**src/rtl/ps2_packet_tx_if.sv**
```systemverilog
// Handshake bundle between a movement-report source, the PS/2 packet
// transmitter and its byte sink; master drives reports, slave is the transmitter.
interface ps2_packet_tx_if;
    logic       load_valid;
    logic       load_ready;
    logic [9:0] dx;
    logic [9:0] dy;
    logic [2:0] btn;
    logic [7:0] out_byte;
    logic       out_valid;
    logic       out_ready;
    logic       done;

    modport master (
        output load_valid, dx, dy, btn, out_ready,
        input  load_ready, out_byte, out_valid, done
    );

    modport slave (
        input  load_valid, dx, dy, btn, out_ready,
        output load_ready, out_byte, out_valid, done
    );
endinterface

```
**src/rtl/ps2_packet_tx.sv**
```systemverilog
// Serialises a movement report into a 3-byte PS/2 mouse packet with clamping.
// Optional macro PS2_TX_ACCUM_EN: accumulate reports arriving while busy.
module ps2_packet_tx #(
    parameter int unsigned GAP = 0
) (
    input  logic           clk,
    input  logic           resetn,
    ps2_packet_tx_if.slave bus
);
    typedef enum logic [1:0] {IDLE, BYTE1, BYTE2, BYTE3} state_e;

    localparam logic [3:0] GAP_L = 4'(GAP);

    // Clamp to -256..255 and return {ovf, sign, byte}.
    function automatic logic [9:0] clamp_axis(input logic signed [11:0] v);
        logic [9:0] r;
        if (v > 12'sd255) begin
            r = {1'b1, 1'b0, 8'hFF};
        end else if (v < -12'sd256) begin
            r = {1'b1, 1'b1, 8'h00};
        end else begin
            r = {1'b0, v[11], v[7:0]};
        end
        return r;
    endfunction

    state_e     state_q, state_d;
    logic [7:0] pkt1_q, pkt1_d, pkt2_q, pkt2_d, pkt3_q, pkt3_d;
    logic [3:0] gap_q, gap_d;
    logic       done_q, done_d;
    logic       out_valid_q, out_valid_d;
    logic [7:0] out_byte_q, out_byte_d;
    logic       ready_q, ready_d;
    logic       transfer_s, start_s;
    logic [11:0] src_x_s, src_y_s;
    logic [2:0] src_btn_s;
    logic [9:0] clamp_x_s, clamp_y_s;

    assign bus.load_ready = resetn & ready_q;
    assign bus.out_valid  = out_valid_q;
    assign bus.out_byte   = out_byte_q;
    assign bus.done       = done_q;
    assign transfer_s     = out_valid_q & bus.out_ready;
    assign clamp_x_s      = clamp_axis(src_x_s);
    assign clamp_y_s      = clamp_axis(src_y_s);

`ifdef PS2_TX_ACCUM_EN
    function automatic logic [11:0] sat_add(input logic [11:0] a, input logic [11:0] b);
        logic [12:0] s;
        logic [11:0] r;
        s = {a[11], a} + {b[11], b};
        case (s[12:11])
            2'b01:   r = 12'h7FF;
            2'b10:   r = 12'h800;
            default: r = s[11:0];
        endcase
        return r;
    endfunction

    logic [11:0] acc_x_q, acc_x_d, acc_y_q, acc_y_d;
    logic [2:0]  acc_btn_q, acc_btn_d;
    logic        pend_q, pend_d;
    logic        accept_s, consume_s;

    assign accept_s  = bus.load_valid & bus.load_ready;
    assign consume_s = (state_q == IDLE) && (gap_q == 4'd0) && pend_q;
    assign start_s   = consume_s;
    assign src_x_s   = acc_x_q;
    assign src_y_s   = acc_y_q;
    assign src_btn_s = acc_btn_q;

    // Pending report: sum into a live report, restart when empty or being consumed.
    always_comb begin
        acc_x_d   = acc_x_q;
        acc_y_d   = acc_y_q;
        acc_btn_d = acc_btn_q;
        pend_d    = pend_q;
        if (accept_s) begin
            pend_d    = 1'b1;
            acc_btn_d = bus.btn;
            if (pend_q && !consume_s) begin
                acc_x_d = sat_add(acc_x_q, {{2{bus.dx[9]}}, bus.dx});
                acc_y_d = sat_add(acc_y_q, {{2{bus.dy[9]}}, bus.dy});
            end else begin
                acc_x_d = {{2{bus.dx[9]}}, bus.dx};
                acc_y_d = {{2{bus.dy[9]}}, bus.dy};
            end
        end else if (consume_s) begin
            pend_d    = 1'b0;
            acc_x_d   = 12'h000;
            acc_y_d   = 12'h000;
            acc_btn_d = 3'b000;
        end else begin
            pend_d = pend_q;
        end
    end

    // Pending report registers.
    always_ff @(posedge clk) begin
        if (!resetn) begin
            acc_x_q   <= 12'h000;
            acc_y_q   <= 12'h000;
            acc_btn_q <= 3'b000;
            pend_q    <= 1'b0;
        end else begin
            acc_x_q   <= acc_x_d;
            acc_y_q   <= acc_y_d;
            acc_btn_q <= acc_btn_d;
            pend_q    <= pend_d;
        end
    end
`else
    assign start_s   = bus.load_valid & bus.load_ready;
    assign src_x_s   = {{2{bus.dx[9]}}, bus.dx};
    assign src_y_s   = {{2{bus.dy[9]}}, bus.dy};
    assign src_btn_s = bus.btn;
`endif

    // Packet FSM: next state, packet capture, gap countdown and output decode.
    always_comb begin
        state_d = state_q;
        pkt1_d  = pkt1_q;
        pkt2_d  = pkt2_q;
        pkt3_d  = pkt3_q;
        gap_d   = gap_q;
        done_d  = 1'b0;
        case (state_q)
            IDLE: begin
                if (gap_q != 4'd0) begin
                    gap_d = gap_q - 4'd1;
                end else if (start_s) begin
                    pkt1_d  = {clamp_y_s[9], clamp_x_s[9], clamp_y_s[8], clamp_x_s[8], 1'b1, src_btn_s};
                    pkt2_d  = clamp_x_s[7:0];
                    pkt3_d  = clamp_y_s[7:0];
                    state_d = BYTE1;
                end else begin
                    state_d = IDLE;
                end
            end
            BYTE1: begin
                if (transfer_s) state_d = BYTE2;
                else            state_d = BYTE1;
            end
            BYTE2: begin
                if (transfer_s) state_d = BYTE3;
                else            state_d = BYTE2;
            end
            BYTE3: begin
                if (transfer_s) begin
                    state_d = IDLE;
                    gap_d   = GAP_L;
                    done_d  = 1'b1;
                end else begin
                    state_d = BYTE3;
                end
            end
            default: state_d = IDLE;
        endcase

        out_valid_d = (state_d != IDLE);
        case (state_d)
            BYTE1:   out_byte_d = pkt1_d;
            BYTE2:   out_byte_d = pkt2_d;
            BYTE3:   out_byte_d = pkt3_d;
            default: out_byte_d = 8'h00;
        endcase
`ifdef PS2_TX_ACCUM_EN
        ready_d = 1'b1;
`else
        ready_d = (state_d == IDLE) && (gap_d == 4'd0);
`endif
    end

    // State and output registers.
    always_ff @(posedge clk) begin
        if (!resetn) begin
            state_q     <= IDLE;
            pkt1_q      <= 8'h00;
            pkt2_q      <= 8'h00;
            pkt3_q      <= 8'h00;
            gap_q       <= 4'd0;
            done_q      <= 1'b0;
            out_valid_q <= 1'b0;
            out_byte_q  <= 8'h00;
            ready_q     <= 1'b1;
        end else begin
            state_q     <= state_d;
            pkt1_q      <= pkt1_d;
            pkt2_q      <= pkt2_d;
            pkt3_q      <= pkt3_d;
            gap_q       <= gap_d;
            done_q      <= done_d;
            out_valid_q <= out_valid_d;
            out_byte_q  <= out_byte_d;
            ready_q     <= ready_d;
        end
    end
endmodule

```
**src/flat_wrapper.sv**
```systemverilog
// flat-port wrapper written by rule: the top's interface ports become plain ports
module ps2_packet_tx_flat 
#(
    parameter int unsigned GAP = 0
)
  (clk, resetn, bus_load_valid, bus_dx, bus_dy, bus_btn, bus_out_ready, bus_load_ready, bus_out_byte, bus_out_valid, bus_done);
  ps2_packet_tx_if bus_i ();
  input  logic clk;
  input  logic resetn;
  input wire logic [$bits(bus_i.load_valid)-1:0] bus_load_valid;
  input wire logic [$bits(bus_i.dx)-1:0] bus_dx;
  input wire logic [$bits(bus_i.dy)-1:0] bus_dy;
  input wire logic [$bits(bus_i.btn)-1:0] bus_btn;
  input wire logic [$bits(bus_i.out_ready)-1:0] bus_out_ready;
  output wire logic [$bits(bus_i.load_ready)-1:0] bus_load_ready;
  output wire logic [$bits(bus_i.out_byte)-1:0] bus_out_byte;
  output wire logic [$bits(bus_i.out_valid)-1:0] bus_out_valid;
  output wire logic [$bits(bus_i.done)-1:0] bus_done;
  assign bus_i.load_valid = bus_load_valid;
  assign bus_i.dx = bus_dx;
  assign bus_i.dy = bus_dy;
  assign bus_i.btn = bus_btn;
  assign bus_i.out_ready = bus_out_ready;
  assign bus_load_ready = bus_i.load_ready;
  assign bus_out_byte = bus_i.out_byte;
  assign bus_out_valid = bus_i.out_valid;
  assign bus_done = bus_i.done;
  ps2_packet_tx #(.GAP(GAP)) u_core (.clk(clk), .resetn(resetn), .bus(bus_i));
endmodule
```
**config.mk**
```make
export PLATFORM = asap7
export DESIGN_NAME = ps2_packet_tx_flat
export DESIGN_NICKNAME = d
export VERILOG_FILES = /design/src/rtl/ps2_packet_tx_if.sv /design/src/rtl/ps2_packet_tx.sv /design/src/flat_wrapper.sv
export SDC_FILE = /design/constraint.sdc
export NUM_CORES = 1
export LEC_CHECK = 0
export BUFFER_PORTS_ARGS = -buffer_cell BUFx2_ASAP7_75t_R
export CELL_PAD_IN_SITES_DETAIL_PLACEMENT = 0
export CELL_PAD_IN_SITES_GLOBAL_PLACEMENT = 1
export CORE_AREA = 2 2 14.3 8.4
export CORNER = WC
export DETAILED_ROUTE_END_ITERATION = 12
export DIE_AREA = 0 0 16.3 10.4
export GPL_ROUTABILITY_DRIVEN = 1
export MAX_ROUTING_LAYER = M5
export PLACE_DENSITY = 0.84
export SKIP_LAST_GASP = 1
export SLEW_MARGIN = 20
export SYNTH_ARGS = -nofsm -noshare
export SYNTH_HDL_FRONTEND = slang
export SYNTH_SLANG_ARGS = --single-unit
```
**constraint.sdc**
```tcl
# times in ps, capacitances in fF
create_clock -name clk -period 1040 [get_ports clk]
set_input_delay 156 -clock clk [delete_from_list [all_inputs] [get_ports clk]]
set_output_delay 156 -clock clk [all_outputs]
set_load 0.5 [all_outputs]
```
==> run summary, run 1 <==
Outcome: complete, no violations
Hold_buf cts: 0
WL per Instance: 1.99 um
First-pass GRT wire length: 927 um
PwrDens: 3750 nW/um^2
FF+latch count, synth: 41
Worst vdd ir: 1.37 mV
Critical-path maximum fanout: 32
Post-synthesis sequential area ratio: 36.3%
WP data arrival: 315 ps
Top FF cell, synth: DFFHQNx1
Maxcap violations: 0
Num CTS Buffers: 5
Post-detail-place hpwl: 458 um
M4 routed WL: 74 um
Total Routing Usage GR: 5.64%
# setup viols final: 0
Max Slew Vio Count: 0
Core Region: 75.8 um^2
Max_slew headroom: 26.2%
Initial Utilization: 43.5%
Async S/R FF share, synth: 0%
Data required, critical path: 884 ps
Buffers & Inverters on Critical Path: 2
Biggest cell delay along the critical path: 77 ps
Die Y: 10.4 um
Number of diodes: 0
Fill count: 383
Max Freq: 2120 MHz
Clk root buf: BUFx4
Leakage: 0.416 uW
Area delta synth->final: 2.70%
DIE AREA: 170 um^2
Vias/cell: 6.97
Wl on M2: 273 um
CP dominant cell by count: BUFx2
Congestion Overflow GR: 0
Post-CTS Resized: 0
YS warnings: 1
Endpoint class of the critical path: output port
Crit path time final: 471 ps
Crit start category: input port
CTS tree: done
# IOs: 38
Reg clk slew, reported paths: 39 ps
Pre-CTS setup slack: 495 ps
Cell area after synthesis: 33.0 um^2
Vias: 2,113
Vias in the first global route: 1,847
Critical path class: input port to output port
Hold Path Class: register to register
Multi-input logic area: 15.6 um^2
Nets@finish: 283
Synthesized instance count: 247
Syn Area/Cell: 0.133 um^2
Fraction of layout cells with a size suffix above 1: 42.4%
Residual DRC count: 0
Final Hold Fails: 0
Gpl congestion: 0.595
Clock sink count: 41
Final worst path period share: 45.3%
DR pass1 iterations: 5
Clk Latency, worst-skew pair: 84 ps
Crit-path cells: BUFx2 -> AND2x2 -> BUFx2
Synthesized net count: 274
Initial DRC count: 46
Worst-margin pin slew: 236 ps
Slowest CP cell: BUFx2
Number of setup buffers added after CTS: 0
DR WL M3: 223 um
Synth unique cells: 33
CTS HTree Levels: 2
Pin count of the biggest net entering global routing: 38
Worst R2R Setup Slack: 575 ps
RSZ-0062 raised after global routing: no
Final WS setup: 569 ps
Sequential Area: 12.0 um^2
ANT nets after route: 0
CP delay by family, top: buffers and inverters
Die W: 16.3 um
Worst hold slack: 83.6 ps
Drt total wl: 602 um
Sum of negative setup slack: 0 ps
I/O Buffers: 37
Final Skew: 5.64 ps
CTS Buffer Depth: 2
Row count: 23
[report_power, final]
part	switching, uW	internal, uW	leakage (uW)	total [uW]
Combinational	19.2	22.3	0.287	41.8
Clock	13.3	15.2	0.0210	28.5
Sequential	6.44	50.0	0.108	56.5
Total	39.0	87.5	0.416	127
[metal layers]
layer / global-route usage, % / share of wire [%]
M2: 11.3 / 45
M3: 6.07 / 37
M4: 2.36 / 12
M5: 1.88 / 5.0
M6: - / 0
M7: - / 0
[cell usage in the layout, fill, tap and decap left out, types with 9 or more instances in the layout]
cell      instances
OA211x2          22
DFFHQNx1         41
MAJx2             9
NAND2x1          20
AND2x2            9
AO21x1           19
OA21x2           13
BUFx2            37
NOR2x1           10
INVx1            24
[area by class of cell]
class	count	area share [%]
multi-input cells	146	46.2
clock inverters	2	0.517
clock buffers	6	2.80
well taps	46	3.96
repair buffers	37	7.97
flip-flops and latches	41	35.3
inverters	25	3.27
[flip-flops by register name, indices dropped and copies added (netlist names)]
register / cells
u_core.bus.out_byte: 8
u_core.pkt1_q: 8
u_core.pkt2_q: 8
u_core.pkt3_q: 8
u_core.gap_q: 4
u_core.state_q: 2
u_core.bus.done: 1
u_core.bus.out_valid: 1
u_core.ready_q: 1
[synth_stat cells (2+ instances only)]
cell type,number,area (um^2)
AO32x1,4,0.467
OR2x2,3,0.262
BUFx3,5,0.437
NOR2x1,10,0.875
BUFx6f,20,2.92
AND3x1,4,0.350
OR4x1,3,0.306
MAJx2,9,1.18
AND4x1,2,0.204
AOI21x1,7,0.816
AND2x2,9,0.787
NAND2x1,20,1.75
OA21x2,13,1.33
OR3x1,2,0.175
DFFHQNx1,41,12.0
INVx1,24,1.05
BUFx2,9,0.656
OA31x2,2,0.437
OA211x2,22,2.57
OAI22x1,7,1.02
AO21x1,19,1.66
[stage by stage]
| stage | std cells | cell area (um^2) | total power, uW | util, % |
|---|---|---|---|---|
| floorplan | 247 | 33.0 | 106 | - |
| global placement | 295 | 32.7 | 99.6 | 43.2 |
| detailed placement | 295 | 32.7 | 99.9 | 43.2 |
| CTS | 303 | 33.9 | 127 | 44.7 |
| global route | 303 | 33.9 | 131 | 44.7 |
| finish | 303 | 33.9 | 127 | 44.7 |
[cells by family (layout without fill, tap and decap cells)]
group | after synthesis | count (layout) | synth area share (%)
fa+ha+maj | 9 | 9 | 3.58
buf+inv | 60 | 70 | 16.3
flops | 41 | 41 | 36.3
xor+xnor | 1 | 1 | 0.487
compound gates | 77 | 77 | 26.6
simple gates | 59 | 59 | 16.7
[worst paths after layout]
kind / endpoint / cells past startpoint / start
max: bus_load_ready / 3 / resetn
min: u_core.pkt1_q[3] / 1 / u_core.pkt1_q[3]
max reg2reg: u_core.bus.out_byte[3] / 4 / u_core.gap_q[0]
min reg2reg: u_core.pkt1_q[3] / 1 / u_core.pkt1_q[3]
(Power assumes the default switching activity.)
==> run 2, diff against run 1 <==
clock period = 475 ps   (was 1040 ps; I/O delays follow)
==> run 2 against run 1 <==
  * Total power rose by 110%
  * Largest power group unchanged
  * Clock skew fell by 0.44 ps
  * Setup slack got worse by 520 ps
  * First-iteration DRC count fell by 52%
  * Combinational power rose by 130%
  * Sequential power rose by 110%
  * Register-to-register slack got worse by 530 ps
  * Worst hold slack got worse by 44 ps
==> run summary, run 2 (synthesized netlist as in run 1, its figures left out) <==
Max Freq: 2330 MHz
Row count: 23
Total Routing Usage GR: 5.92%
Congestion Overflow GR: 0
Max Slew Vio Count: 0
Num CTS Buffers: 5
WP data arrival: 493 ps
R2R Path Start: u_core.gap_q[1]
Clk root buf: BUFx4
Final worst path period share: 90.5%
Sw Share: 31.2%
Post-CTS Resized: 0
Worst vdd ir: 2.86 mV
Outcome: complete, no violations
PwrDens: 7680 nW/um^2
ANT nets after route: 0
Endpoint class of the critical path: register
Crit start category: register
CTS tree: done
Maxcap violations: 0
Number of setup buffers added after CTS: 0
Initial Utilization: 43.5%
# IOs: 38
Vias: 2,147
Crit path capture: u_core.bus.out_byte[6]
Vias in the first global route: 1,913
Final WS setup: 45.1 ps
Pint: 180 uW
Critical path class: register to register
Clock sink count: 41
Die W: 16.3 um
Initial DRC count: 22
Max_slew headroom: 47.6%
Net switching power: 82.0 uW
Sum of negative setup slack: 0 ps
CTS Buffer Depth: 2
Final Hold Fails: 0
Worst r2r dst: u_core.bus.out_byte[6]
CTS HTree Levels: 2
Worst R2R Setup Slack: 45 ps
Residual DRC count: 0
Final Skew: 5.20 ps
Commonest non-fill, non-tap cell in the layout: BUFx2
Critical-path maximum fanout: 11
RSZ-0062 raised after global routing: no
Gpl congestion: 0.593
First-pass GRT wire length: 981 um
DIE AREA: 170 um^2
I/O Buffers: 37
Critical Path Start: u_core.gap_q[1]
Data required, critical path: 539 ps
Commonest cells after routing, fill and taps aside: 47 x BUFx2, 41 x DFFHQNx1, 24 x INVx1
Core Region: 75.8 um^2
Sequential share of power: 46.3%
Clk network pwr share: 16.9%
Die Y: 10.4 um
Pre-CTS setup slack: 47.3 ps
Post-detail-place hpwl: 495 um
Drt total wl: 631 um
Crit path time final: 430 ps
Fraction of layout cells with a size suffix above 1: 44.4%
Pin count of the biggest net entering global routing: 24
Clk Latency, worst-skew pair: 81 ps
Worst-margin pin slew: 168 ps
R2r worst-path depth: 6
Leakage: 0.420 uW
Vias/cell: 6.88
DR pass1 iterations: 3
WL per Instance: 2.02 um
Number of diodes: 0
Comb power frac: 36.9%
Nets@finish: 293
Reg clk slew, reported paths: 34 ps
Hold Path Class: input port to register
Area delta synth->final: 3.67%
# setup viols final: 0
Hold_buf cts: 0
==> run 2: final cells by class <==
type                       count  area, um^2
clock buffer                   7       0.700
inverter                      25        1.11
multi-input combinational    146        15.6
sequential                    41        12.0
tap                           46        1.34
fill                         388        41.6
timing repair buffer          47        3.44
==> run 2: worst min path at each step <==
stage | slack (ps) | from | cells past startpoint | end
2_1_floorplan | 76 | u_core.pkt1_q[3] | 1 | u_core.pkt1_q[3]
3_3_place_gp | 78 | u_core.pkt1_q[3] | 1 | u_core.pkt1_q[3]
3_5_place_dp | 79 | u_core.pkt1_q[3] | 1 | u_core.pkt1_q[3]
4_1_cts | 38 | bus_btn[0] | 2 | u_core.pkt1_q[0]
5_1_grt | 37 | bus_btn[2] | 2 | u_core.pkt1_q[2]
6_report | 40 | bus_btn[0] | 2 | u_core.pkt1_q[0]
==> run 2: power by group through the flow <==
stage / registers (uW) / logic [uW] / clock network (uW)
floorplan: 124 / 108 / 0
global placement: 125 / 96.1 / 0
detailed placement: 125 / 96.5 / 0
CTS: 121 / 96.9 / 45.1
global route: 122 / 102 / 47.5
finish: 121 / 96.9 / 44.2
==> run 2: through the flow <==
stage	instances	cell area [um^2]	power, uW	hold slack [ps]	util (%)
2_1_floorplan	247	33.0	232	76.1	-
3_3_place_gp	305	33.5	221	78.3	44.2
3_5_place_dp	305	33.5	221	78.8	44.2
4_1_cts	312	34.2	263	38.3	45.1
5_1_grt	312	34.2	272	36.8	45.1
6_report	312	34.2	263	40.0	45.1
==> run 2: layer usage <==
layer	routed length (um)	vias to the layer above	part of all wire (%)	global-route usage, %
M4	77	26	12	2.68
M5	32	0	5.1	2.02
M3	225	121	36	6.16
M7	0	-	0	-
M2	295	1131	47	11.9
M6	0	0	0	-
M1	-	869	-	-
==> run 2: critical path, cell delays in order (launching register included) <==
cell	delay, ps
DFFHQNx1	101
AND4x1	67
AND5x1	110
BUFx2	60
NAND2x1	21
AOI21x1	18
OA21x2	35
==> run 3, diff against run 2 <==
--- a/config.mk
+++ b/config.mk
@@ -10,9 +10,9 @@
 export CELL_PAD_IN_SITES_GLOBAL_PLACEMENT = 1
-export CORE_AREA = 2 2 14.3 8.4
+export CORE_AREA = 2 2 15.9 9.2
 export CORNER = WC
 export DETAILED_ROUTE_END_ITERATION = 12
-export DIE_AREA = 0 0 16.3 10.4
+export DIE_AREA = 0 0 17.9 11.2
 export GPL_ROUTABILITY_DRIVEN = 1
 export MAX_ROUTING_LAYER = M5
-export PLACE_DENSITY = 0.84
+export PLACE_DENSITY = 0.7
 export SKIP_LAST_GASP = 1
==> constraint.sdc (replaced) <==
# times in ps, capacitances in fF
create_clock -name clk -period 475 [get_ports clk]
set_input_delay 47.5 -clock clk [delete_from_list [all_inputs] [get_ports clk]]
set_output_delay 47.5 -clock clk [all_outputs]
set_load 0.5 [all_outputs]
==> run 3 against run 2 <==
  * Fmax is 2.6% higher
  * Largest power group unchanged
  * Setup slack gained 11 ps
  * Total power is 7.4% higher
  * Highest routed layer unchanged
  * Critical endpoint is now u_core.pkt3_q[7]
==> run summary, run 3 (synthesized netlist as in run 1, its figures left out) <==
Outcome: complete, no violations
Final Skew: 4.64 ps
CP delay by family, top: simple AND/OR/NAND/NOR gates
DR pass1 iterations: 3
Residual DRC count: 0
Congestion Overflow GR: 0
Initial DRC count: 46
Slowest CP cell: DFFHQNx1
Dpl cells: 309
Post-CTS Resized: 0
WL per Instance: 2.02 um
Commonest cells after routing, fill and taps aside: 43 x BUFx2, 41 x DFFHQNx1, 24 x INVx1
DR WL M3: 213 um
Final worst path period share: 88.2%
Post-detail-place hpwl: 517 um
Vias: 2,158
Clk root buf: BUFx4
Core Region: 97.0 um^2
R2R Path Start: u_core.gap_q[1]
CTS Buffer Depth: 2
Clk Latency, worst-skew pair: 82 ps
Pin count of the biggest net entering global routing: 38
Data required, critical path: 538 ps
Wl on M2: 335 um
Vias/cell: 6.81
Num CTS Buffers: 5
Area delta synth->final: 5.49%
Number of setup buffers added after CTS: 0
Total Routing Usage GR: 5.10%
# setup viols final: 0
PwrDens: 8110 nW/um^2
Max Slew Vio Count: 0
Commonest non-fill, non-tap cell in the layout: BUFx2
Clock sink count: 41
I/O Buffers: 37
Worst vdd ir: 1.70 mV
Fill count: 465
CTS tree: done
First-pass GRT wire length: 987 um
Leakage: 0.434 uW
Crit path depth: 6
Worst R2R Setup Slack: 56 ps
Initial Utilization: 34.0%
Buffers & Inverters on Critical Path: 1
Hold Path Class: input port to register
Worst-margin pin slew: 168 ps
Crit path time final: 419 ps
Final Hold Fails: 0
R2r worst-path depth: 6
Fraction of layout cells with a size suffix above 1: 44.2%
Critical-path maximum fanout: 37
Row count: 26
Die W: 17.9 um
Crit start category: register
Crit path capture: u_core.pkt3_q[7]
Vias in the first global route: 1,953
Hold_buf cts: 0
Max_slew headroom: 47.5%
M4 routed WL: 57 um
# IOs: 38
Sum of negative setup slack: 0 ps
Endpoint class of the critical path: register
Maxcap violations: 0
Biggest cell delay along the critical path: 102 ps
Critical Path Start: u_core.gap_q[1]
ANT nets after route: 0
Worst r2r dst: u_core.pkt3_q[7]
Layout Cells excl Fill: 317
Gpl congestion: 0.625
Max Freq: 2390 MHz
Critical path class: register to register
Die Y: 11.2 um
DIE AREA: 200 um^2
Drt total wl: 640 um
Total Power: 282 uW
WP data arrival: 482 ps
RSZ-0062 raised after global routing: no
Reg clk slew, reported paths: 37 ps
Nets@finish: 291
Crit-path cells: AND4x1 -> AND4x2 -> NAND2x2 -> BUFx6f -> NAND2x1 -> OA211x2
CTS HTree Levels: 2
Number of diodes: 0
Hold Path Depth: 2
==> run 3: changes by cell type in the layout (fill, tap and decap cells not counted), sizes merged <==
cell	delta
BUF	-2
INV	+1
==> run 3: power breakdown <==
part           switching, uW  internal, uW
combinational           46.9          51.6
sequential              11.0           110
clock                   27.4          35.1
==> run 3: how the worst min path moves through the flow <==
| stage | to | startpoint |
|---|---|---|
| after floorplan | u_core.pkt1_q[3] | u_core.pkt1_q[3] |
| after global placement | u_core.pkt1_q[3] | u_core.pkt1_q[3] |
| after detailed placement | u_core.pkt1_q[3] | u_core.pkt1_q[3] |
| after CTS | u_core.ready_q | resetn |
| after global routing | u_core.pkt1_q[2] | bus_btn[2] |
| final | u_core.ready_q | resetn |
==> run 3: stage by stage <==
stage	util, %	hold slack (ps)	setup slack [ps]	area [um^2]
2_1_floorplan	-	76.1	44.7	33.0
3_3_place_gp	34.7	80.5	60.4	33.6
3_5_place_dp	34.7	80.6	62.0	33.6
4_1_cts	35.8	8.90	62.7	34.8
5_1_grt	35.8	8.21	45.9	34.8
6_report	35.8	10.1	55.9	34.8
==> run 3: final cells by class <==
| class | count | area (um^2) | area share (%) |
|---|---|---|---|
| Multi-Input combinational cell | 146 | 15.6 | 44.9 |
| Sequential cell | 41 | 12.0 | 34.4 |
| Timing Repair Buffer | 45 | 3.43 | 9.85 |
| Tap cell | 52 | 1.52 | 4.36 |
| Inverter | 25 | 1.11 | 3.19 |
| Clock buffer | 7 | 1.06 | 3.06 |
| Clock inverter | 1 | 0.0729 | 0.210 |
==> run 3: routing by layer <==
metal	track usage, %	vias up	share of wire, %
M7	-	-	0
M6	-	0	0
M5	1.64	0	5.2
M4	2.00	23	8.9
M3	5.31	108	33
M2	10.5	1161	52
M1	-	866	-
